$ cat src/rtl/conv3_pkg.sv
// Shared constants and types for the streaming 3x3 window generator.
package conv3_pkg;

   localparam int KERNEL_SIZE = 3;
   localparam int PIXEL_WIDTH = 5;

   // FILL: the two line buffers are still being primed (rows 0 and 1).
   // STREAM: every accepted pixel at col >= 2 completes a window.
   typedef enum logic {
      FILL   = 1'b0,
      STREAM = 1'b1
   } win_state_e;

   typedef logic signed [PIXEL_WIDTH-1:0] pixel_t;

endpackage

$ cat src/rtl/conv3_line_buffer.sv
// One image row of pixel storage with single-port read-before-write access.
// The read is combinational so the entry being overwritten this cycle is
// still visible to the caller; contents are never reset.
module conv3_line_buffer #(
   parameter int DATA_WIDTH = 5,
   parameter int DEPTH      = 32,
   parameter int ADDR_WIDTH = $clog2(DEPTH)
) (
   input  logic                         i_clk,
   input  logic                         i_we,
   input  logic [ADDR_WIDTH-1:0]        i_addr,
   input  logic signed [DATA_WIDTH-1:0] i_wdata,
   output logic signed [DATA_WIDTH-1:0] o_rdata
);

   logic signed [DATA_WIDTH-1:0] mem [0:DEPTH-1];

   assign o_rdata = mem[i_addr];

   // Overwrite the addressed entry when a pixel is accepted.
   always_ff @(posedge i_clk) begin
      if (i_we) begin
         mem[i_addr] <= i_wdata;
      end
   end

endmodule

$ cat src/rtl/conv3_window_gen.sv
// Streaming 3x3 window generator. Accepts one signed pixel per handshake in
// raster order, keeps the two previous rows in line buffers and emits one
// complete neighbourhood per accepted pixel once the window lies fully
// inside the image. Output is a single register with pass-through
// backpressure; pixels pass through bit-exact.
module conv3_window_gen
   import conv3_pkg::*;
#(
   parameter int DATA_WIDTH = 5,
   parameter int IMG_WIDTH  = 32,
   parameter int IMG_HEIGHT = 32
) (
   input  logic                         i_clk,
   input  logic                         i_rst_n,
   input  logic                         i_valid,
   input  logic signed [DATA_WIDTH-1:0] i_pixel,
   output logic                         o_ready,
   output logic                         o_valid,
   output logic signed [DATA_WIDTH-1:0] o_window [0:KERNEL_SIZE-1][0:KERNEL_SIZE-1],
   output logic                         o_last,
   input  logic                         i_ready
);

   localparam int COL_W = $clog2(IMG_WIDTH);
   localparam int ROW_W = $clog2(IMG_HEIGHT);
   localparam logic [COL_W-1:0] LAST_COL      = COL_W'(IMG_WIDTH - 1);
   localparam logic [ROW_W-1:0] LAST_ROW      = ROW_W'(IMG_HEIGHT - 1);
   localparam logic [COL_W-1:0] FIRST_WIN_COL = COL_W'(KERNEL_SIZE - 1);
   localparam logic [ROW_W-1:0] LAST_FILL_ROW = ROW_W'(KERNEL_SIZE - 2);

   logic [COL_W-1:0] col_q;
   logic [ROW_W-1:0] row_q;
   win_state_e       state_q;
   win_state_e       state_d;

   logic acc;
   logic at_last_col;
   logic at_last_row;
   logic frame_end;
   logic emit;

   logic signed [DATA_WIDTH-1:0] lb0_rdata;
   logic signed [DATA_WIDTH-1:0] lb1_rdata;

   // win_p0 is the running column shift register; win_d is its next value,
   // which is also what an emitting pixel publishes on o_window.
   logic signed [DATA_WIDTH-1:0] win_p0 [0:KERNEL_SIZE-1][0:KERNEL_SIZE-1];
   logic signed [DATA_WIDTH-1:0] win_d  [0:KERNEL_SIZE-1][0:KERNEL_SIZE-1];

   assign o_ready     = ~o_valid | i_ready;
   assign acc         = i_valid & o_ready;
   assign at_last_col = (col_q == LAST_COL);
   assign at_last_row = (row_q == LAST_ROW);
   assign frame_end   = at_last_col & at_last_row;
   assign emit        = acc & (state_q == STREAM) & (col_q >= FIRST_WIN_COL);

   // Raster position of the next pixel; wraps at row and frame ends.
   always_ff @(posedge i_clk or negedge i_rst_n) begin
      if (!i_rst_n) begin
         col_q <= '0;
         row_q <= '0;
      end else if (acc) begin
         if (at_last_col) begin
            col_q <= '0;
            row_q <= at_last_row ? '0 : row_q + 1'b1;
         end else begin
            col_q <= col_q + 1'b1;
         end
      end
   end

   // FSM state register.
   always_ff @(posedge i_clk or negedge i_rst_n) begin
      if (!i_rst_n) begin
         state_q <= FILL;
      end else begin
         state_q <= state_d;
      end
   end

   // Leave FILL after row 1 completes; return to FILL after the frame's last pixel.
   always_comb begin
      state_d = state_q;
      case (state_q)
         FILL: begin
            if (acc && at_last_col && (row_q == LAST_FILL_ROW)) begin
               state_d = STREAM;
            end
         end
         STREAM: begin
            if (acc && frame_end) begin
               state_d = FILL;
            end
         end
         default: state_d = FILL;
      endcase
   end

   // Shift the window left one column and insert the new column (oldest row on top).
   always_comb begin
      for (int r = 0; r < KERNEL_SIZE; r++) begin
         for (int c = 0; c < KERNEL_SIZE - 1; c++) begin
            win_d[r][c] = win_p0[r][c+1];
         end
      end
      win_d[0][KERNEL_SIZE-1] = lb0_rdata;
      win_d[1][KERNEL_SIZE-1] = lb1_rdata;
      win_d[2][KERNEL_SIZE-1] = i_pixel;
   end

   // Column shift register advances on every accepted pixel; stale contents
   // after reset are flushed before col reaches 2 in a streaming row.
   always_ff @(posedge i_clk) begin
      if (acc) begin
         win_p0 <= win_d;
      end
   end

   // Output register: load on emit, drop valid once the held window is taken.
   always_ff @(posedge i_clk or negedge i_rst_n) begin
      if (!i_rst_n) begin
         o_valid <= 1'b0;
         o_last  <= 1'b0;
         for (int r = 0; r < KERNEL_SIZE; r++) begin
            for (int c = 0; c < KERNEL_SIZE; c++) begin
               o_window[r][c] <= '0;
            end
         end
      end else if (emit) begin
         o_valid  <= 1'b1;
         o_last   <= frame_end;
         o_window <= win_d;
      end else if (i_ready) begin
         o_valid <= 1'b0;
         o_last  <= 1'b0;
      end
   end

   // LB0 holds row r-2 and is refilled from LB1's outgoing entry.
   conv3_line_buffer #(
      .DATA_WIDTH (DATA_WIDTH),
      .DEPTH      (IMG_WIDTH),
      .ADDR_WIDTH (COL_W)
   ) u_lb0 (
      .i_clk   (i_clk),
      .i_we    (acc),
      .i_addr  (col_q),
      .i_wdata (lb1_rdata),
      .o_rdata (lb0_rdata)
   );

   // LB1 holds row r-1 and is refilled with the incoming pixel.
   conv3_line_buffer #(
      .DATA_WIDTH (DATA_WIDTH),
      .DEPTH      (IMG_WIDTH),
      .ADDR_WIDTH (COL_W)
   ) u_lb1 (
      .i_clk   (i_clk),
      .i_we    (acc),
      .i_addr  (col_q),
      .i_wdata (i_pixel),
      .o_rdata (lb1_rdata)
   );

endmodule

$ cat config.mk
export PLATFORM = ihp-sg13g2
export DESIGN_NAME = conv3_window_gen
export DESIGN_NICKNAME = d
export VERILOG_FILES = /design/src/rtl/conv3_pkg.sv /design/src/rtl/conv3_line_buffer.sv /design/src/rtl/conv3_window_gen.sv
export SDC_FILE = /design/constraint.sdc
export NUM_CORES = 1
export LEC_CHECK = 0
export BUFFER_PORTS_ARGS = -buffer_cell sg13g2_buf_2
export CORE_MARGIN = 24
export CORE_UTILIZATION = 53
export DETAILED_ROUTE_END_ITERATION = 10
export GPL_ROUTABILITY_DRIVEN = 0
export PLACE_DENSITY_LB_ADDON = 0.25
export SKIP_CTS_REPAIR_TIMING = 1
export SYNTH_ARGS = -nofsm -noshare
export SYNTH_HDL_FRONTEND = slang
export SYNTH_SLANG_ARGS = --single-unit
$ cat constraint.sdc
create_clock -name i_clk -period 1.46 [get_ports i_clk]
set_input_delay 0 -clock i_clk [delete_from_list [all_inputs] [get_ports i_clk]]
set_output_delay 0 -clock i_clk [all_outputs]
set_load 0.02 [all_outputs]
$ cat ihp-sg13g2_excerpts/config.mk
# From ihp-sg13g2/config.mk (excerpt)
# A value set with ?= is a default, which the design's own settings replace.
export DONT_USE_CELLS += \
sg13g2_lgcp_1 \
sg13g2_sighold \
sg13g2_slgcp_1 \
sg13g2_dfrbp_2
export IO_PLACER_V ?= Metal2
export IO_PLACER_H ?= Metal3
export MIN_ROUTING_LAYER    ?= Metal2
export MAX_ROUTING_LAYER    ?= Metal5
$ cat ihp-sg13g2_excerpts/tech.lef
# From ihp-sg13g2/lef/sg13g2_tech.lef (excerpt)
LAYER Metal1
  TYPE ROUTING ;
  DIRECTION HORIZONTAL ;
  PITCH 0.42 ;
  WIDTH 0.16 ;
END Metal1
LAYER Metal2
  TYPE ROUTING ;
  DIRECTION VERTICAL ;
  PITCH 0.48 ;
  WIDTH 0.20 ;
END Metal2
LAYER Metal3
  TYPE ROUTING ;
  DIRECTION HORIZONTAL ;
  PITCH 0.42 ;
  WIDTH 0.20 ;
END Metal3
LAYER Metal4
  TYPE ROUTING ;
  DIRECTION VERTICAL ;
  PITCH 0.48 ;
  WIDTH 0.20 ;
END Metal4
LAYER Metal5
  TYPE ROUTING ;
  DIRECTION HORIZONTAL ;
  PITCH 0.42 ;
  WIDTH 0.20 ;
END Metal5
# From ihp-sg13g2/lef/sg13g2_stdcell.lef (excerpt)
SITE CoreSite
  CLASS CORE ;
  SIZE 0.48 BY 3.78 ;
END CoreSite
$ cat ihp-sg13g2_excerpts/setRC.tcl
# From ihp-sg13g2/setRC.tcl (excerpt)
# Resistance in kohm and capacitance in pF, per um of wire. Final timing uses extracted values instead.
set_layer_rc -layer Metal2 -resistance 2.53519E-03 -capacitance 1.69121E-04
set_layer_rc -layer Metal3 -resistance 1.54329E-03 -capacitance 1.82832E-04
set_layer_rc -layer Metal4 -resistance 6.31424E-04 -capacitance 1.66454E-04
set_layer_rc -layer Metal5 -resistance 6.84051E-04 -capacitance 8.57431E-05
set_wire_rc -signal -resistance 2.07259E-03 -capacitance 1.73072E-04
set_wire_rc -clock -resistance 2.48603E-03 -capacitance 1.44812E-04
$ cat ihp-sg13g2_excerpts/cells.lib
/* An excerpt, not the whole library; the values are those that the flow read. It holds, for a
   selection of cell families, the type with the most instances after synthesis of the first run. It
   also covers part of the worst setup path after layout of the first run. Delay tables are given
   for some arcs of that path, cut to the rows and columns near its slews and loads. Of an arc's
   conditions, only those that set its delay on the path are kept. Everything else is left out. */
/* ihp-sg13g2/lib/sg13g2_stdcell_typ_1p20V_25C.lib */
library (sg13g2_stdcell_typ_1p20V_25C) {
  delay_model : table_lookup;
  capacitive_load_unit (1,pf);
  leakage_power_unit : "1pW";
  time_unit : "1ns";
  voltage_unit : "1V";
  nom_temperature : 25;
  nom_voltage : 1.2;
  operating_conditions (sg13g2_stdcell_typ_1p20V_25C) {
    process : 1;
    temperature : 25;
    voltage : 1.2;
  }
  lu_table_template (TIMING_DELAY_7x7ds1) {
    variable_1 : input_net_transition;
    variable_2 : total_output_net_capacitance;
  }
  cell (sg13g2_buf_1) {
    area : 7.2576;
    pin (X) {
      direction : "output";
      function : "A";
      max_capacitance : 0.3;
      timing () {
        related_pin : "A";
        timing_sense : positive_unate;
        timing_type : combinational;
        cell_fall (TIMING_DELAY_7x7ds1) {
          index_1 ("0.0186, 0.0966, 0.174");
          index_2 ("0.001, 0.0234");
          values ( \
            "0.0526983, 0.107891", \
            "0.0854813, 0.142136", \
            "0.105421, 0.163464" \
          );
        }
      }
    }
    pin (A) {
      direction : "input";
      capacitance : 0.00226339;
    }
  }
  cell (sg13g2_buf_16) {
    area : 45.36;
    pin (X) {
      direction : "output";
      function : "A";
      max_capacitance : 4.8;
      timing () {
        related_pin : "A";
        timing_sense : positive_unate;
        timing_type : combinational;
        cell_rise (TIMING_DELAY_7x7ds1) {
          index_1 ("0.0186, 0.0966");
          index_2 ("0.001, 0.3744, 0.624");
          values ( \
            "0.0559696, 0.129942, 0.174003", \
            "0.09361, 0.168776, 0.212744" \
          );
        }
      }
    }
    pin (A) {
      direction : "input";
      capacitance : 0.0170499;
    }
  }
  cell (sg13g2_buf_2) {
    area : 9.072;
    cell_leakage_power : 181.545;
    pin (X) {
      direction : "output";
      function : "A";
      max_capacitance : 0.6;
    }
    pin (A) {
      direction : "input";
      capacitance : 0.00261926;
    }
  }
  cell (sg13g2_dfrbpq_1) {
    area : 48.9888;
    cell_leakage_power : 510.516;
    pin (Q) {
      direction : "output";
      function : "IQ";
      max_capacitance : 0.3;
    }
    pin (CLK) {
      direction : "input";
      capacitance : 0.00276968;
    }
    pin (D) {
      direction : "input";
      capacitance : 0.00141962;
    }
    pin (RESET_B) {
      direction : "input";
      capacitance : 0.00508666;
    }
    ff (IQ,IQN) {
      clear : "RESET_B'";
      clocked_on : "CLK";
      next_state : "D";
    }
  }
  cell (sg13g2_dfrbpq_2) {
    area : 50.8032;
    pin (Q) {
      direction : "output";
      function : "IQ";
      max_capacitance : 0.6;
      timing () {
        related_pin : "CLK";
        timing_sense : non_unate;
        timing_type : rising_edge;
        cell_rise (TIMING_DELAY_7x7ds1) {
          index_1 ("0.0186, 0.0966, 0.174");
          index_2 ("0.001, 0.0468");
          values ( \
            "0.167479, 0.239245", \
            "0.205028, 0.276785", \
            "0.230715, 0.302456" \
          );
        }
      }
    }
    pin (CLK) {
      direction : "input";
      capacitance : 0.00277906;
    }
    pin (D) {
      direction : "input";
      capacitance : 0.00142328;
    }
    pin (RESET_B) {
      direction : "input";
      capacitance : 0.00513072;
    }
    ff (IQ,IQN) {
      clear : "RESET_B'";
      clocked_on : "CLK";
      next_state : "D";
    }
  }
  cell (sg13g2_mux2_1) {
    area : 18.144;
    cell_leakage_power : 246.339;
    pin (X) {
      direction : "output";
      function : "(!S*A0)+(S*A1)";
      max_capacitance : 0.3;
      timing () {
        related_pin : "A0";
        timing_sense : positive_unate;
        timing_type : combinational;
        cell_fall (TIMING_DELAY_7x7ds1) {
          index_1 ("0.0186, 0.0966");
          index_2 ("0.001, 0.0234");
          values ( \
            "0.0971854, 0.171616", \
            "0.128783, 0.204304" \
          );
        }
      }
      timing () {
        related_pin : "S";
        timing_sense : negative_unate;
        timing_type : combinational;
        when : "(A0 * !A1)";
        cell_fall (TIMING_DELAY_7x7ds1) {
          index_1 ("0.0186, 0.0966");
          index_2 ("0.001, 0.0234");
          values ( \
            "0.138607, 0.204684", \
            "0.171992, 0.237997" \
          );
        }
      }
    }
    pin (A0) {
      direction : "input";
      capacitance : 0.00278055;
    }
    pin (A1) {
      direction : "input";
      capacitance : 0.00288461;
    }
    pin (S) {
      direction : "input";
      capacitance : 0.00505031;
    }
  }
  cell (sg13g2_nand3_1) {
    area : 9.072;
    cell_leakage_power : 87.1848;
    pin (Y) {
      direction : "output";
      function : "!(A*B*C)";
      max_capacitance : 0.3;
    }
    pin (A) {
      direction : "input";
      capacitance : 0.00287977;
    }
    pin (B) {
      direction : "input";
      capacitance : 0.00300949;
    }
    pin (C) {
      direction : "input";
      capacitance : 0.00297917;
    }
  }
  cell (sg13g2_nand4_1) {
    area : 10.8864;
    pin (Y) {
      direction : "output";
      function : "!(A*B*C*D)";
      max_capacitance : 0.3;
      timing () {
        related_pin : "A";
        timing_sense : negative_unate;
        timing_type : combinational;
        cell_fall (TIMING_DELAY_7x7ds1) {
          index_1 ("0.0186, 0.0966");
          index_2 ("0.001, 0.0234");
          values ( \
            "0.0571422, 0.23621", \
            "0.0832838, 0.269501" \
          );
        }
      }
    }
    pin (A) {
      direction : "input";
      capacitance : 0.00287103;
    }
    pin (B) {
      direction : "input";
      capacitance : 0.00301034;
    }
    pin (C) {
      direction : "input";
      capacitance : 0.00302907;
    }
    pin (D) {
      direction : "input";
      capacitance : 0.00299934;
    }
  }
  cell (sg13g2_o21ai_1) {
    area : 9.072;
    cell_leakage_power : 126.64;
    pin (Y) {
      direction : "output";
      function : "!((A1+A2)*B1)";
      max_capacitance : 0.3;
    }
    pin (A1) {
      direction : "input";
      capacitance : 0.00337155;
    }
    pin (A2) {
      direction : "input";
      capacitance : 0.0033406;
    }
    pin (B1) {
      direction : "input";
      capacitance : 0.00320963;
    }
  }
  cell (sg13g2_or4_1) {
    area : 14.5152;
    pin (X) {
      direction : "output";
      function : "(A+B+C+D)";
      max_capacitance : 0.3;
      timing () {
        related_pin : "D";
        timing_sense : positive_unate;
        timing_type : combinational;
        cell_fall (TIMING_DELAY_7x7ds1) {
          index_1 ("0.174, 0.3294, 0.6408");
          index_2 ("0.0234, 0.039");
          values ( \
            "0.278023, 0.319844", \
            "0.317814, 0.359922", \
            "0.377771, 0.420189" \
          );
        }
      }
    }
    pin (A) {
      direction : "input";
      capacitance : 0.00258785;
    }
    pin (B) {
      direction : "input";
      capacitance : 0.00249715;
    }
    pin (C) {
      direction : "input";
      capacitance : 0.00246439;
    }
    pin (D) {
      direction : "input";
      capacitance : 0.00238229;
    }
  }
}
Word level (Yosys, flattened, before mapping)
Memory sizes are Yosys's and may differ from the RTL's.
Index checks and enable logic that the tools add are counted.
Storage, ports and cells
  register bits after elaboration: 88
  bits in writable memories: 320
  output and inout bits: 48
  memories: 2
Memory list
  u_lb0.mem: words 32, width 5, read ports 1, clocked after memory_dff 0, wr ports 1, RTL line conv3_line_buffer.sv:16  | logic signed [DATA_WIDTH-1:0] mem [0:DEPTH-1];
  u_lb1.mem: words 32, width 5, read ports 1, clocked after memory_dff 0, wr ports 1, RTL line conv3_line_buffer.sv:16
Operators by class
  add/subtract/negate cells: 2
  magnitude comparators: 1
  eq/ne operators: 3
  mux-type cells: 10
  bitwise gates (word level): 7
  reductions and logical operators: 5
Operators with widths (count)
  adder 5 x 1 -> 5 bit, second input constant: 2
  == test 5 bit, second input constant: 2
  two-way mux 5 bit: 2
  two-way mux 1 bit: 7
  == test 5 x 1 -> 1 bit, second input constant: 1
  greater-or-equal comparator 5 x 2 -> 1 bit, second input constant: 1
  bitwise AND 1 bit: 4
  logical AND 1 bit: 3
  NOT 1 bit: 2
  case mux 1 bit (2 select lines): 1
  AND reduction 2 bit: 1
  nonzero test 2 bit: 1
  OR 1 bit: 1

Longest topological paths before layout
Gate-level depths: netlist of the first run.
  word-level depth: 7
  mapped depth: 11
  gate-level depth less buffers: 6

Hierarchy
Synthesis of the first run repeated with hierarchy kept, for this count alone.
Unflattened totals
  cell total of the unflattened synthesis: 1448
  area, all modules: 35288.3 µm²
Modules (own cells, without submodules)
  conv3_line_buffer: instances 2, cells each 619, area an instance 14531.5 µm², sequential area each 7838.2 µm²
  conv3_window_gen: instances 1, cells each 210, area an instance 6225.2 µm², sequential area each 4311.0 µm²

Worst setup path before layout of the first run
Ideal clock, no wire load.
  path type: register to register
  from: register col_q[1]
  to: register o_window[16] (netlist bit)
  library setup time: 0.122 ns
  data arrival time: 1.189 ns
  path slack: 0.149 ns
  cell stages (with the launch flop): 10
  clock period less this slack: 1.311 ns
  cell sequence: dfrbpq_1 -> buf_8 -> buf_2 -> mux2_1 -> nand3_1 -> nand4_1 -> or4_1 -> buf_4 -> buf_8 -> mux2_1
Between the ends
  longest elaborated chain between the ends: 2
  elaborated cells on any way between the ends: 3
  those cells by class: order compare: 1; bitwise: 1; memory: 1
Ends and longest elaborated chain
  start: declaration: RTL line conv3_window_gen.sv:31  | logic [COL_W-1:0] col_q;
  start signal: assignment: RTL line conv3_window_gen.sv:67  | col_q <= col_q + 1'b1;
  parallel branches: the longest is 2 deep, another holds memory read (32 x 5 bit)
  end signal: assignment: RTL line conv3_window_gen.sv:132  | o_window <= win_d;
  end: declaration: RTL line conv3_window_gen.sv:19  | output logic signed [DATA_WIDTH-1:0] o_window [0:KERNEL_SIZE-1][0:KERNEL_SIZE-1],
Several ways; the timed one is not identified.
A chain may end at the register's enable or synchronous reset.

Worst setup path in the final report of the first run
  from: register col_q[1]
  to: memory u_lb0.mem[6][3]
Between the ends
  longest elaborated chain between the ends: 1
Ends and longest elaborated chain (RTL line)
  memory read (32 x 5 bit)
  end: declaration: conv3_line_buffer.sv:16
Parallel ways exist; a longest one is shown, timed or not.

The excerpt's cells in the synthesized netlist of the first run
Cells by type
  mux2_1: count 545, total area 9888.5 µm²
  dfrbpq_1: count 408, total area 19987.4 µm²
  nand3_1: count 147, total area 1333.6 µm²
  buf_2: count 55, total area 499.0 µm²
  nand4_1: count 40, total area 435.5 µm²
  buf_1: count 27, total area 196.0 µm²
  o21ai_1: count 14, total area 127.0 µm²
  or4_1: count 5, total area 72.6 µm²
  buf_16: count 1, total area 45.4 µm²
  other types (22): count 195, total area 2462.1 µm²
  total: count 1437, total area 35047.0 µm²

Worst setup path after layout of the first run, arc by arc
Extracted parasitics: loads include the wires, and delays are computed at the effective capacitance, not at the whole load.
Start of the path
  path type: register to register
  clock arrival at the launching flip-flop: 0.3529 ns
Arcs
  dfrbpq_2: arc CLK->Q, edges rise->rise, wire delay to the input 0.0000 ns, input slew 0.0275 ns, fanout 2, load 0.0218 pF, cell delay 0.2043 ns
  buf_8: arc A->X, edges rise->rise, wire delay to the input 0.0001 ns, input slew 0.0562 ns, fanout 6, load 0.0620 pF, cell delay 0.0974 ns
  buf_8: arc A->X, edges rise->rise, wire delay to the input 0.0016 ns, input slew 0.0439 ns, fanout 2, load 0.0375 pF, cell delay 0.0822 ns
  buf_16: arc A->X, edges rise->rise, wire delay to the input 0.0008 ns, input slew 0.0320 ns, fanout 8, load 0.0932 pF, cell delay 0.0799 ns
  buf_16: arc A->X, edges rise->rise, wire delay to the input 0.0020 ns, input slew 0.0363 ns, fanout 6, load 0.0473 pF, cell delay 0.0736 ns
  mux2_1: arc S->X, edges rise->fall, wire delay to the input 0.0002 ns, input slew 0.0259 ns, fanout 1, load 0.0076 pF, cell delay 0.1613 ns
  nand3_1: arc B->Y, edges fall->rise, wire delay to the input 0.0001 ns, input slew 0.0468 ns, fanout 1, load 0.0100 pF, cell delay 0.0671 ns
  nand4_1: arc A->Y, edges rise->fall, wire delay to the input 0.0001 ns, input slew 0.0654 ns, fanout 1, load 0.0174 pF, cell delay 0.2065 ns
  or4_1: arc D->X, edges fall->fall, wire delay to the input 0.0005 ns, input slew 0.2188 ns, fanout 2, load 0.0271 pF, cell delay 0.2991 ns
  buf_8: arc A->X, edges fall->fall, wire delay to the input 0.0003 ns, input slew 0.1163 ns, fanout 5, load 0.0559 pF, cell delay 0.1255 ns
  buf_1: arc A->X, edges fall->fall, wire delay to the input 0.0016 ns, input slew 0.0383 ns, fanout 1, load 0.0114 pF, cell delay 0.0866 ns
  mux2_1: arc A0->X, edges fall->fall, wire delay to the input 0.0002 ns, input slew 0.0441 ns, fanout 1, load 0.0085 pF, cell delay 0.1324 ns
At the end point
  data arrival time: 1.9767 ns
  required time: 1.6839 ns
  path slack: -0.2928 ns

==> run_summary.xml, run 1 <==
<?xml version="1.0" encoding="UTF-8"?>
<metrics>
  <group name="timing">
    <metric name="finalHoldViolations" unit="">0</metric>
    <metric name="fanout_violations" unit="">0</metric>
    <metric name="fin_tns_setup" unit="ps">-42410</metric>
    <metric name="report.final.slew_viol_count" unit="">0</metric>
    <metric name="timing.final.crit_period" unit="ps">1753</metric>
    <metric name="maximum_frequency_from_static_timing_analysis" unit="GHz">0.5705</metric>
    <metric name="timing_worst_slew_pin_value" unit="ps">296.1</metric>
    <metric name="clock_tree_skew_after_final_layout" unit="ps">16.99</metric>
    <metric name="postLayoutSetupSlackWorst" unit="ps">-292.8</metric>
    <metric name="worst_slew_margin_rel" unit="%">88.19</metric>
    <metric name="grt_setup_unrepaired" unit="">yes</metric>
    <metric name="finalCritPeriodShare" unit="%">120.1</metric>
    <metric name="setup_viol_count_final" unit="">181</metric>
  </group>
  <group name="floorplan">
    <metric name="rows" unit="">67</metric>
    <metric name="tap-cell-count" unit="">0</metric>
    <metric name="io_pins" unit="">57</metric>
    <metric name="fp.coreArea" unit="mm2">0.06504</metric>
    <metric name="dieHeight" unit="um">305.2</metric>
    <metric name="die_area" unit="mm2">0.09312</metric>
    <metric name="floorplan.initialDensity" unit="%">53.89</metric>
    <metric name="floorplan.die.width" unit="um">305.2</metric>
  </group>
  <group name="power">
    <metric name="pwr-share-clk" unit="%">19.8</metric>
    <metric name="power_density" unit="mW/mm2">1065</metric>
    <metric name="switchingPower" unit="W">0.01129</metric>
    <metric name="intPower" unit="W">0.03528</metric>
    <metric name="power_frac_seq" unit="%">47.4</metric>
    <metric name="leakage" unit="nW">1708</metric>
    <metric name="power_frac_comb" unit="%">32.8</metric>
    <metric name="vdd_drop_max" unit="V">0.04114</metric>
    <metric name="swShare" unit="%">24.24</metric>
  </group>
  <group name="job">
    <metric name="cap_violations" unit="">0</metric>
  </group>
  <group name="global_routing">
    <metric name="first_global_vias" unit="">13340</metric>
    <metric name="grt_pass1_wl" unit="um">102200</metric>
    <metric name="grt.total_usage" unit="%">9.574</metric>
    <metric name="largest_net_degree_at_the_start_of_global_routing" unit="">9</metric>
    <metric name="number_of_antenna_violations_at_the_first_check_in_global_routing" unit="">0</metric>
    <metric name="globalRouteOverflowTotal" unit="">0</metric>
  </group>
  <group name="drt">
    <metric name="first_iter_violations" unit="">534</metric>
    <metric name="detail-route-antenna-nets" unit="">0</metric>
    <metric name="num_vias" unit="">12600</metric>
    <metric name="metal4_wirelength" unit="um">2193</metric>
    <metric name="wl_per_cell" unit="um">32.95</metric>
    <metric name="detail_route.drc_violations" unit="">0</metric>
    <metric name="wl_metal2" unit="um">35950</metric>
    <metric name="via_per_inst" unit="">5.964</metric>
    <metric name="firstDrtPassIters" unit="">4</metric>
    <metric name="wl_metal3" unit="um">31440</metric>
    <metric name="routed_wirelength" unit="um">69600</metric>
  </group>
  <group name="yosys">
    <metric name="synth_area_leader_cell" unit="">sg13g2_dfrbpq_1</metric>
    <metric name="most_repeated_cell_in_the_gate_level_netlist_after_synthesis" unit="">sg13g2_mux2_1</metric>
    <metric name="mappedNetlistArea" unit="mm2">0.03505</metric>
    <metric name="yosysSeqAreaShare" unit="%">57.03</metric>
    <metric name="synth.distinct_cells" unit="">31</metric>
    <metric name="ys.warnings.count" unit="">1</metric>
    <metric name="netlist_top_cells_count" unit="">sg13g2_mux2_1 (545), sg13g2_dfrbpq_1 (408), sg13g2_nand3_1 (147)</metric>
    <metric name="ffs_latches_synth" unit="">408</metric>
    <metric name="syn_inst" unit="">1437</metric>
    <metric name="synth.top_cell.area_share" unit="%">57.03</metric>
    <metric name="synth-main-ff-cell" unit="">sg13g2_dfrbpq_1</metric>
    <metric name="postSynthAreaPerCell" unit="um2">24.39</metric>
    <metric name="synth_area_leaders" unit="">sg13g2_dfrbpq_1 (57%), sg13g2_mux2_1 (28%), sg13g2_nand3_1 (3.8%)</metric>
  </group>
  <group name="worst_setup_path">
    <metric name="crit_buf_inv" unit="">6</metric>
    <metric name="crit_path_end_kind" unit="">register</metric>
    <metric name="r2r_cells" unit="">11</metric>
    <metric name="crit_type" unit="">register to register</metric>
    <metric name="rrSetupSlack" unit="ps">-290</metric>
    <metric name="worst_setup_path_start_kind" unit="">register</metric>
    <metric name="crit-reg2reg-capture" unit="">u_lb0.mem[6][3]</metric>
    <metric name="critical_path_required_time" unit="ps">1680</metric>
    <metric name="most_frequent_cell_on_the_critical_path" unit="">sg13g2_buf_8</metric>
    <metric name="critPathMaxFanout" unit="">8</metric>
    <metric name="path_delay_family" unit="">simple AND/OR/NAND/NOR gates</metric>
    <metric name="cpPeakStageDelay" unit="ps">300</metric>
    <metric name="reg2reg_from" unit="">col_q[1]</metric>
    <metric name="critical-path-slowest-cell" unit="">sg13g2_or4_1</metric>
    <metric name="arrival" unit="ps">1980</metric>
    <metric name="critical_path.cell_chain" unit="">buf_8, buf_8, buf_16, buf_16, mux2_1, nand3_1, nand4_1, or4_1, buf_8, buf_1, mux2_1</metric>
  </group>
  <group name="clock_tree">
    <metric name="cts_num_sinks" unit="">408</metric>
    <metric name="clkLatencyLatePin" unit="ps">350</metric>
    <metric name="path_clk_slew" unit="ps">30</metric>
    <metric name="cts_bufs_inserted" unit="">60</metric>
    <metric name="cts_htree_levels" unit="">3</metric>
    <metric name="clock_tree.buffer_depth" unit="">3</metric>
    <metric name="ctsRootBufferMaster" unit="">sg13g2_buf_8</metric>
    <metric name="cts_tree" unit="">built</metric>
  </group>
  <group name="worst_hold_path">
    <metric name="hold_path.class" unit="">primary input to register</metric>
    <metric name="hold_start" unit="">i_valid</metric>
    <metric name="worstHoldPathCells" unit="">5</metric>
    <metric name="worstHoldEndpoint" unit="">col_q[0]</metric>
  </group>
  <group name="finish">
    <metric name="num_antenna_cells" unit="">0</metric>
    <metric name="area_added_between_synthesis_and_finish" unit="%">24.82</metric>
    <metric name="layout.core_utilization" unit="%">67.26</metric>
    <metric name="layout-drive-gt1-share" unit="%">17.57</metric>
    <metric name="fin_nets" unit="">2118</metric>
    <metric name="layout.cell_area.non_filler" unit="mm2">0.04375</metric>
  </group>
  <group name="placement">
    <metric name="portBuffers" unit="">56</metric>
    <metric name="placement.cell_area" unit="mm2">0.04030</metric>
    <metric name="detailed_place_hpwl" unit="um">53690</metric>
    <metric name="preCtsSetupSlack" unit="ps">-361.4</metric>
  </group>
  <group name="status">
    <metric name="violated_checks" unit="">setup timing</metric>
    <metric name="outcome" unit="">finished, violations left</metric>
  </group>
</metrics>
through the flow:
stage               instances  hold WS, ps  power [W]
finish                   2112        68.15    0.04657
global placement         2018        214.8    0.03586
floorplan                1786        97.01    0.03091
detailed placement       2020        215.2    0.03619
CTS                      2085       -172.8    0.04541
global route             2112        42.18    0.04826
sequential cells by signal, indices dropped and copies added, names as in the netlist:
register   flops
u_lb0.mem    160
u_lb1.mem    160
o_window      45
win_d         30
col_q          5
row_q          5
o_last         1
o_valid        1
state_q        1
worst register-to-register path, delay by kind of cell, from the launching register on:
family	cells	stage delay, ps
AND/OR/NAND/NOR	3	580
flip-flops	1	200
multiplexers	2	290
buffers and inverters	6	560
logic make-up (layout without fill, tap and decap cells):
kind of cell | count (synthesis) | after routing | share of synthesized area [%]
xor+xnor | 9 | 9 | 0.3727
simple gates | 298 | 298 | 8.035
buf+inv | 161 | 487 | 5.938
mux | 545 | 545 | 28.21
other cells | 1 | 350 | 0.02071
flops | 408 | 408 | 57.03
compound gates | 15 | 15 | 0.3883
cell type report:
cell class              count  area, um2
fillers                  2787      21290
tie cells                 350       2540
inverters                   5      27.22
clock buffers              65       2752
multi-input cells         867      12990
repair buffers            417       5441
flip-flops and latches    408      20000
worst max path at each step:
stage                     startpoint                to  slack (ps)  depth (start not counted)
after detailed placement    col_q[1]   u_lb0.mem[5][1]        -360                         11
after floorplan             col_q[1]      o_window[16]         150                          9
after global routing        col_q[1]   u_lb0.mem[3][1]        -360                         11
final                       col_q[1]   u_lb0.mem[6][3]        -290                         11
after CTS                   col_q[1]  u_lb0.mem[15][1]        -390                         11
after global placement      col_q[1]   u_lb0.mem[3][1]        -330                         11
power groups by stage:
stage | clock network, W | registers [W] | logic, W
final | 0.00923 | 0.0221 | 0.0153
after global routing | 0.00967 | 0.0224 | 0.0162
after CTS | 0.00924 | 0.0221 | 0.0141
after detailed placement | 0 | 0.0222 | 0.0140
after global placement | 0 | 0.0221 | 0.0138
after floorplan | 0 | 0.0219 | 0.00902
placed cells by master (no fill, tap or decap):
master,Yosys,layout
sg13g2_nor3_1,2,2
sg13g2_and2_1,5,5
sg13g2_buf_8,28,77
sg13g2_mux2_2,0,2
sg13g2_nand3_1,147,147
sg13g2_buf_1,27,131
sg13g2_nor3_2,4,4
sg13g2_nor2_1,13,12
sg13g2_or4_1,5,5
sg13g2_mux2_1,545,543
sg13g2_dfrbpq_1,408,403
sg13g2_nand3b_1,2,2
sg13g2_nand2b_1,1,1
sg13g2_and4_1,1,1
sg13g2_xor2_1,1,1
sg13g2_buf_4,45,71
sg13g2_dfrbpq_2,0,5
sg13g2_nand2_1,55,54
sg13g2_nor2_2,3,4
sg13g2_o21ai_1,14,14
sg13g2_buf_2,55,127
sg13g2_tiehi,1,350
sg13g2_dlygate4sd3_1,0,7
sg13g2_xnor2_1,8,8
sg13g2_buf_16,1,69
sg13g2_or2_1,2,2
sg13g2_nor2b_2,1,3
sg13g2_a21oi_1,1,1
sg13g2_nand2_2,2,3
sg13g2_nor4_1,3,3
sg13g2_inv_1,5,5
sg13g2_nand4_1,40,40
sg13g2_nor2b_1,6,4
sg13g2_nor4_2,6,6
layer usage:
metal / track usage [%] / share of wire [%]
Metal2: 23.15 / 52
Metal3: 15.54 / 45
Metal4: 0.3883 / 3.2
Metal5: 0 / 0.022
No activity file was read; power rests on OpenSTA's default activity.
==> run 2, diff against run 1 <==
--- a/config.mk
+++ b/config.mk
@@ -5,9 +5,10 @@
 export SDC_FILE = /design/constraint.sdc
 export NUM_CORES = 1
 export LEC_CHECK = 0
+export ABC_AREA = 1
 export BUFFER_PORTS_ARGS = -buffer_cell sg13g2_buf_2
 export CORE_MARGIN = 24
-export CORE_UTILIZATION = 53
+export CORE_UTILIZATION = 66
 export DETAILED_ROUTE_END_ITERATION = 10
 export GPL_ROUTABILITY_DRIVEN = 0
 export PLACE_DENSITY_LB_ADDON = 0.25
==> constraint.sdc (replaced) <==
create_clock -name i_clk -period 2.1 [get_ports i_clk]
set_input_delay 0 -clock i_clk [delete_from_list [all_inputs] [get_ports i_clk]]
set_output_delay 0 -clock i_clk [all_outputs]
set_load 0.02 [all_outputs]
==> run_summary.xml, run 2 <==
<?xml version="1.0" encoding="UTF-8"?>
<metrics>
  <group name="yosys">
    <metric name="syn_inst" unit="">2424</metric>
    <metric name="postSynthAreaPerCell" unit="um2">15.42</metric>
    <metric name="synth_area_leaders" unit="">sg13g2_dfrbpq_1 (53%), sg13g2_nand2_1 (16%), sg13g2_nor2_1 (7.0%)</metric>
    <metric name="proportion_of_synthesized_area_in_mux_cells" unit="%">0.7279</metric>
    <metric name="yosys.area_share.simple" unit="%">30.86</metric>
    <metric name="synth_compound_gate_area_share" unit="%">5.265</metric>
    <metric name="synth_area_leader_cell" unit="">sg13g2_dfrbpq_1</metric>
    <metric name="largest_family_of_logic_cells_by_synthesized_area" unit="">simple AND/OR/NAND/NOR gates</metric>
    <metric name="synth-main-ff-cell" unit="">sg13g2_dfrbpq_1</metric>
    <metric name="yosysSeqAreaShare" unit="%">53.46</metric>
    <metric name="netlist_top_cells_count" unit="">sg13g2_nand2_1 (808), sg13g2_dfrbpq_1 (408), sg13g2_nor2_1 (363)</metric>
    <metric name="ffs_latches_synth" unit="">408</metric>
    <metric name="synth.top_cell.area_share" unit="%">53.46</metric>
    <metric name="synth.distinct_cells" unit="">27</metric>
    <metric name="post_synth_xor_area_fraction" unit="%">0.2329</metric>
    <metric name="most_repeated_cell_in_the_gate_level_netlist_after_synthesis" unit="">sg13g2_nand2_1</metric>
    <metric name="mappedNetlistArea" unit="mm2">0.03739</metric>
    <metric name="ys.warnings.count" unit="">1</metric>
  </group>
  <group name="finish">
    <metric name="fin_nets" unit="">2966</metric>
    <metric name="most_frequent_cells_in_the_layout" unit="">sg13g2_nand2_1 (808), sg13g2_dfrbpq_1 (406), sg13g2_nor2_1 (363)</metric>
    <metric name="reg_top3" unit="">u_lb0.mem x160, u_lb1.mem x160, o_window x45</metric>
    <metric name="layout.cell_area.non_filler" unit="mm2">0.04220</metric>
    <metric name="area_added_between_synthesis_and_finish" unit="%">12.87</metric>
    <metric name="layout-drive-gt1-share" unit="%">6.824</metric>
    <metric name="layout.cells.most_common" unit="">sg13g2_nand2_1</metric>
    <metric name="num_antenna_cells" unit="">0</metric>
  </group>
  <group name="worst_setup_path">
    <metric name="crit_path_end_kind" unit="">register</metric>
    <metric name="critical_path_required_time" unit="ps">2280</metric>
    <metric name="arrival" unit="ps">2080</metric>
    <metric name="critPathMaxFanout" unit="">7</metric>
    <metric name="worst_setup_path_start_kind" unit="">register</metric>
    <metric name="crit_type" unit="">register to register</metric>
    <metric name="crit-reg2reg-capture" unit="">o_window[21]</metric>
    <metric name="reg2reg_from" unit="">o_valid</metric>
    <metric name="r2r_cells" unit="">9</metric>
    <metric name="rrSetupSlack" unit="ps">200</metric>
  </group>
  <group name="drt">
    <metric name="num_vias" unit="">16380</metric>
    <metric name="firstDrtPassIters" unit="">5</metric>
    <metric name="via_per_inst" unit="">5.535</metric>
    <metric name="routed_wirelength" unit="um">72350</metric>
    <metric name="wl_per_cell" unit="um">24.44</metric>
    <metric name="detail_route.drc_violations" unit="">0</metric>
    <metric name="first_iter_violations" unit="">1030</metric>
    <metric name="detail-route-antenna-nets" unit="">0</metric>
  </group>
  <group name="power">
    <metric name="leakage" unit="nW">1108</metric>
    <metric name="power_density" unit="mW/mm2">749.1</metric>
    <metric name="switchingPower" unit="W">0.008904</metric>
    <metric name="vdd_drop_max" unit="V">0.02547</metric>
    <metric name="pwr-share-clk" unit="%">20.3</metric>
    <metric name="post-layout-total-power" unit="W">0.03161</metric>
    <metric name="swShare" unit="%">28.17</metric>
    <metric name="power_frac_seq" unit="%">51.5</metric>
    <metric name="intPower" unit="W">0.02271</metric>
    <metric name="power_frac_comb" unit="%">28.2</metric>
  </group>
  <group name="clock_tree">
    <metric name="path_clk_slew" unit="ps">30</metric>
    <metric name="cts_num_sinks" unit="">408</metric>
    <metric name="cts_htree_levels" unit="">3</metric>
    <metric name="ctsRootBufferMaster" unit="">sg13g2_buf_8</metric>
    <metric name="clock_tree.buffer_depth" unit="">3</metric>
    <metric name="cts_tree" unit="">built</metric>
    <metric name="cts_bufs_inserted" unit="">60</metric>
    <metric name="clkLatencyLatePin" unit="ps">340</metric>
  </group>
  <group name="timing">
    <metric name="fanout_violations" unit="">0</metric>
    <metric name="timing_worst_slew_pin_value" unit="ps">461.0</metric>
    <metric name="maximum_frequency_from_static_timing_analysis" unit="GHz">0.5272</metric>
    <metric name="report.final.slew_viol_count" unit="">0</metric>
    <metric name="worst_slew_margin_rel" unit="%">81.61</metric>
    <metric name="fin_tns_setup" unit="ps">0</metric>
    <metric name="timing.final.crit_period" unit="ps">1897</metric>
    <metric name="finalCritPeriodShare" unit="%">90.33</metric>
    <metric name="finalHoldViolations" unit="">0</metric>
    <metric name="grt_setup_unrepaired" unit="">no</metric>
    <metric name="clock_tree_skew_after_final_layout" unit="ps">14.37</metric>
    <metric name="setup_viol_count_final" unit="">0</metric>
  </group>
  <group name="placement">
    <metric name="detailed_place_hpwl" unit="um">54300</metric>
    <metric name="portBuffers" unit="">56</metric>
    <metric name="placement.cell_area" unit="mm2">0.03931</metric>
  </group>
  <group name="floorplan">
    <metric name="die_area" unit="mm2">0.08180</metric>
    <metric name="rows" unit="">62</metric>
    <metric name="io_pins" unit="">57</metric>
    <metric name="floorplan.initialDensity" unit="%">67.14</metric>
    <metric name="dieHeight" unit="um">286.0</metric>
    <metric name="floorplan.die.width" unit="um">286.0</metric>
    <metric name="fp.coreArea" unit="mm2">0.05568</metric>
    <metric name="tap-cell-count" unit="">0</metric>
  </group>
  <group name="global_routing">
    <metric name="largest_net_degree_at_the_start_of_global_routing" unit="">9</metric>
    <metric name="number_of_antenna_violations_at_the_first_check_in_global_routing" unit="">0</metric>
    <metric name="grt.total_usage" unit="%">11.48</metric>
    <metric name="globalRouteOverflowTotal" unit="">0</metric>
    <metric name="grt_pass1_wl" unit="um">111300</metric>
    <metric name="first_global_vias" unit="">16120</metric>
  </group>
  <group name="status">
    <metric name="outcome" unit="">finished clean</metric>
  </group>
  <group name="worst_hold_path">
    <metric name="hold_path.class" unit="">primary input to asynchronous set/reset pin</metric>
  </group>
  <group name="job">
    <metric name="cap_violations" unit="">0</metric>
  </group>
</metrics>
==> run 2: cell count changes after synthesis, moves of 40 or more <==
cell,delta
sg13g2_nor2_1,+350
sg13g2_nor2b_1,+268
sg13g2_nand3_1,-142
sg13g2_inv_1,+87
sg13g2_a21oi_1,+157
sg13g2_mux2_1,-530
sg13g2_buf_8,+40
sg13g2_o21ai_1,+45
sg13g2_nand2_1,+753
==> run 2: worst max path at each step <==
stage / start / end / slack (ps)
finish: o_valid / o_window[21] / 200
global placement: col_q[0] / u_lb0.mem[23][4] / 230
global route: o_valid / o_window[21] / 60
floorplan: col_q[1] / row_q[4] / 900
detailed placement: col_q[1] / u_lb0.mem[22][4] / 160
CTS: col_q[1] / u_lb0.mem[13][4] / 140
==> run 2: area by class of cell <==
cell class	instances	area, um2
inverters	115	700.4
multi-input cells	1733	13870
repair buffers	289	2350
fillers	2389	13480
tie cells	350	2540
clock buffers	65	2752
flip-flops and latches	408	19990
==> run 2: routing by layer <==
metal | vias to the layer above | global-route usage (%) | wire length (um)
Metal1 | 8438 | - | -
Metal2 | 7458 | 29.08 | 38030
Metal3 | 481 | 17.47 | 30600
Metal4 | 6 | 0.5891 | 3662
Metal5 | - | 0 | 54
==> run 2: cells by family after synthesis <==
| group | Yosys count |
|---|---|
| DFF | 408 |
| buffers and inverters | 282 |
| other | 1 |
| AOI/OAI and AO/OA | 217 |
| muxes | 15 |
| and+or+nand+nor | 1495 |
| xor gates and xnor gates | 6 |
==> run 2: metrics by stage <==
step           setup WS (ps)  util (%)  hold slack (ps)  std cells
2_1_floorplan          899.5         -            97.01       2773
3_3_place_gp           225.3     70.60            186.0       2887
3_5_place_dp           159.1     70.60            183.7       2887
4_1_cts                136.4     75.54           -188.0       2952
5_1_grt                56.77     75.78            212.1       2960
6_report               203.1     75.78            236.3       2960
==> run 2: critical path, stage by stage (launching register included) <==
cell and delay, ps:
sg13g2_dfrbpq_1 200, sg13g2_a21oi_1 290, sg13g2_inv_1 250, sg13g2_buf_1 200, sg13g2_nor2_1 80, sg13g2_nand2_1 90
sg13g2_buf_1 140, sg13g2_buf_1 150, sg13g2_buf_1 170, sg13g2_o21ai_1 160
==> run 2: power groups by stage <==
stage / Clock, W / Sequential (W) / Combinational, W
6_report: 0.00640 / 0.0163 / 0.00892
5_1_grt: 0.00666 / 0.0165 / 0.00989
4_1_cts: 0.00640 / 0.0163 / 0.00888
3_5_place_dp: 0 / 0.0163 / 0.00874
3_3_place_gp: 0 / 0.0162 / 0.00848
2_1_floorplan: 0 / 0.0161 / 0.00733
==> run 3, diff against run 2 <==
==> constraint.sdc (replaced) <==
create_clock -name i_clk -period 2.1 [get_ports i_clk]
set_input_delay 0.21 -clock i_clk [delete_from_list [all_inputs] [get_ports i_clk]]
set_output_delay 0.21 -clock i_clk [all_outputs]
set_load 0.02 [all_outputs]
==> run_summary.xml, run 3 (same netlist as run 2, synthesis figures left out) <==
<?xml version="1.0" encoding="UTF-8"?>
<metrics>
  <group name="status">
    <metric name="outcome" unit="">finished clean</metric>
  </group>
  <group name="timing">
    <metric name="worst_slew_margin_rel" unit="%">81.26</metric>
    <metric name="postLayoutSetupSlackWorst" unit="ps">199.8</metric>
    <metric name="setup_viol_count_final" unit="">0</metric>
    <metric name="finalCritPeriodShare" unit="%">90.48</metric>
    <metric name="timing.final.crit_period" unit="ps">1900</metric>
    <metric name="timing_worst_slew_pin_value" unit="ps">469.8</metric>
    <metric name="fin_tns_setup" unit="ps">0</metric>
    <metric name="fanout_violations" unit="">0</metric>
    <metric name="finalHoldViolations" unit="">0</metric>
    <metric name="maximum_frequency_from_static_timing_analysis" unit="GHz">0.5263</metric>
    <metric name="clock_tree_skew_after_final_layout" unit="ps">16.81</metric>
    <metric name="report.final.slew_viol_count" unit="">0</metric>
    <metric name="grt_setup_unrepaired" unit="">no</metric>
  </group>
  <group name="power">
    <metric name="power_density" unit="mW/mm2">755.6</metric>
    <metric name="vdd_drop_max" unit="V">0.02334</metric>
    <metric name="leakage" unit="nW">1101</metric>
    <metric name="post-layout-total-power" unit="W">0.03193</metric>
  </group>
  <group name="placement">
    <metric name="preCtsSetupSlack" unit="ps">153.5</metric>
    <metric name="detailed_place_hpwl" unit="um">55160</metric>
    <metric name="portBuffers" unit="">56</metric>
  </group>
  <group name="floorplan">
    <metric name="io_pins" unit="">57</metric>
    <metric name="fp.coreArea" unit="mm2">0.05568</metric>
    <metric name="tap-cell-count" unit="">0</metric>
    <metric name="floorplan.initialDensity" unit="%">67.14</metric>
    <metric name="floorplan.die.width" unit="um">286.0</metric>
    <metric name="rows" unit="">62</metric>
    <metric name="die_area" unit="mm2">0.08180</metric>
    <metric name="dieHeight" unit="um">286.0</metric>
  </group>
  <group name="drt">
    <metric name="detail_route.drc_violations" unit="">0</metric>
    <metric name="wl_metal2" unit="um">37980</metric>
    <metric name="wl_metal3" unit="um">30830</metric>
    <metric name="first_iter_violations" unit="">1169</metric>
    <metric name="routed_wirelength" unit="um">73230</metric>
    <metric name="metal4_wirelength" unit="um">4352</metric>
    <metric name="firstDrtPassIters" unit="">5</metric>
    <metric name="maxUsedRoutingLayer" unit="">Metal5</metric>
    <metric name="via_per_inst" unit="">5.603</metric>
    <metric name="num_vias" unit="">16560</metric>
    <metric name="wl_per_cell" unit="um">24.78</metric>
    <metric name="detail-route-antenna-nets" unit="">0</metric>
  </group>
  <group name="clock_tree">
    <metric name="cts_htree_levels" unit="">3</metric>
    <metric name="ctsRootBufferMaster" unit="">sg13g2_buf_8</metric>
    <metric name="cts_num_sinks" unit="">408</metric>
    <metric name="cts_bufs_inserted" unit="">60</metric>
    <metric name="cts_tree" unit="">built</metric>
    <metric name="path_clk_slew" unit="ps">30</metric>
    <metric name="clock_tree.buffer_depth" unit="">3</metric>
    <metric name="clkLatencyLatePin" unit="ps">340</metric>
  </group>
  <group name="global_routing">
    <metric name="grt.total_usage" unit="%">11.67</metric>
    <metric name="first_global_vias" unit="">16360</metric>
    <metric name="largest_net_degree_at_the_start_of_global_routing" unit="">9</metric>
    <metric name="grt_pass1_wl" unit="um">113100</metric>
    <metric name="number_of_antenna_violations_at_the_first_check_in_global_routing" unit="">0</metric>
    <metric name="globalRouteOverflowTotal" unit="">0</metric>
  </group>
  <group name="worst_setup_path">
    <metric name="crit_path_end_kind" unit="">register</metric>
    <metric name="critPathMaxFanout" unit="">8</metric>
    <metric name="cpPeakStageDelay" unit="ps">290</metric>
    <metric name="most_frequent_cell_on_the_critical_path" unit="">sg13g2_nand2_1</metric>
    <metric name="worst_setup_path_start_kind" unit="">register</metric>
    <metric name="arrival" unit="ps">2120</metric>
    <metric name="critical_path.cell_chain" unit="">inv_8, nand2_1, buf_2, buf_1, nor2b_1, nor2_1, nand2_1, nand2_1, nand2_1, nor2_1, nand2_2, buf_1, nand2_1, nand2_1</metric>
    <metric name="critical_path_required_time" unit="ps">2320</metric>
    <metric name="critical-path-slowest-cell" unit="">sg13g2_dfrbpq_1</metric>
    <metric name="crit_type" unit="">register to register</metric>
  </group>
  <group name="finish">
    <metric name="fin_nets" unit="">2961</metric>
    <metric name="multi_input_area" unit="mm2">0.01387</metric>
    <metric name="layout.cells.most_common" unit="">sg13g2_nand2_1</metric>
    <metric name="reg_top3" unit="">u_lb0.mem x160, u_lb1.mem x160, o_window x45</metric>
    <metric name="num_antenna_cells" unit="">0</metric>
    <metric name="most_frequent_cells_in_the_layout" unit="">sg13g2_nand2_1 (808), sg13g2_dfrbpq_1 (407), sg13g2_nor2_1 (363)</metric>
    <metric name="layout-drive-gt1-share" unit="%">7.310</metric>
    <metric name="area_added_between_synthesis_and_finish" unit="%">13.02</metric>
    <metric name="layout.core_utilization" unit="%">75.88</metric>
    <metric name="nFillCells" unit="">2408</metric>
    <metric name="register_area" unit="mm2">0.01999</metric>
  </group>
  <group name="job">
    <metric name="cap_violations" unit="">0</metric>
  </group>
  <group name="worst_hold_path">
    <metric name="hold_path.class" unit="">primary input to register</metric>
  </group>
</metrics>
-- run 3: power by group --
group          internal [W]  switching [W]
Clock               0.00416        0.00225
Sequential           0.0151        0.00112
Combinational       0.00359        0.00567
Total                0.0229        0.00903
-- run 3: final cells by class --
cell class                 count  share of cell area, %
sequential                   408                  47.31
timing repair buffer         284                  5.698
inverter                     115                  1.657
clock buffer                  65                  6.514
tie                          350                  6.011
multi-input combinational   1733                  32.81
-- run 3: per-layer routing --
layer	track usage [%]	vias up
Metal3	17.48	602
Metal4	0.6312	8
Metal1	-	8427
Metal5	0	-
Metal2	29.90	7521
-- run 3: through the flow --
stage | hold slack (ps) | instances | instance area, um2
after global routing | 25.22 | 2955 | 42260
after global placement | 278.7 | 2887 | 39470
after detailed placement | 281.4 | 2887 | 39470
after CTS | 34.16 | 2952 | 42220
after floorplan | 268.5 | 2773 | 39920
final | 64.36 | 2955 | 42260
-- run 3: worst paths after layout --
check	start	to	slack (ps)	cells past startpoint
max	col_q[1]	u_lb0.mem[2][0]	200	14
min in group asynchronous	i_rst_n	o_window[27]	120	1
min	i_pixel[1]	win_d[6]	60	3
max in group asynchronous	i_rst_n	col_q[2]	1380	3
max reg2reg	col_q[1]	u_lb0.mem[2][0]	200	14
min reg2reg	u_lb0.mem[0][3]	u_lb0.mem[0][3]	290	2
-- run 3: critical path: cells and delay by family, from the launching register on --
family        cells  cell delay, ps
buf+inv           4             620
simple gates     10             880
flops             1             290
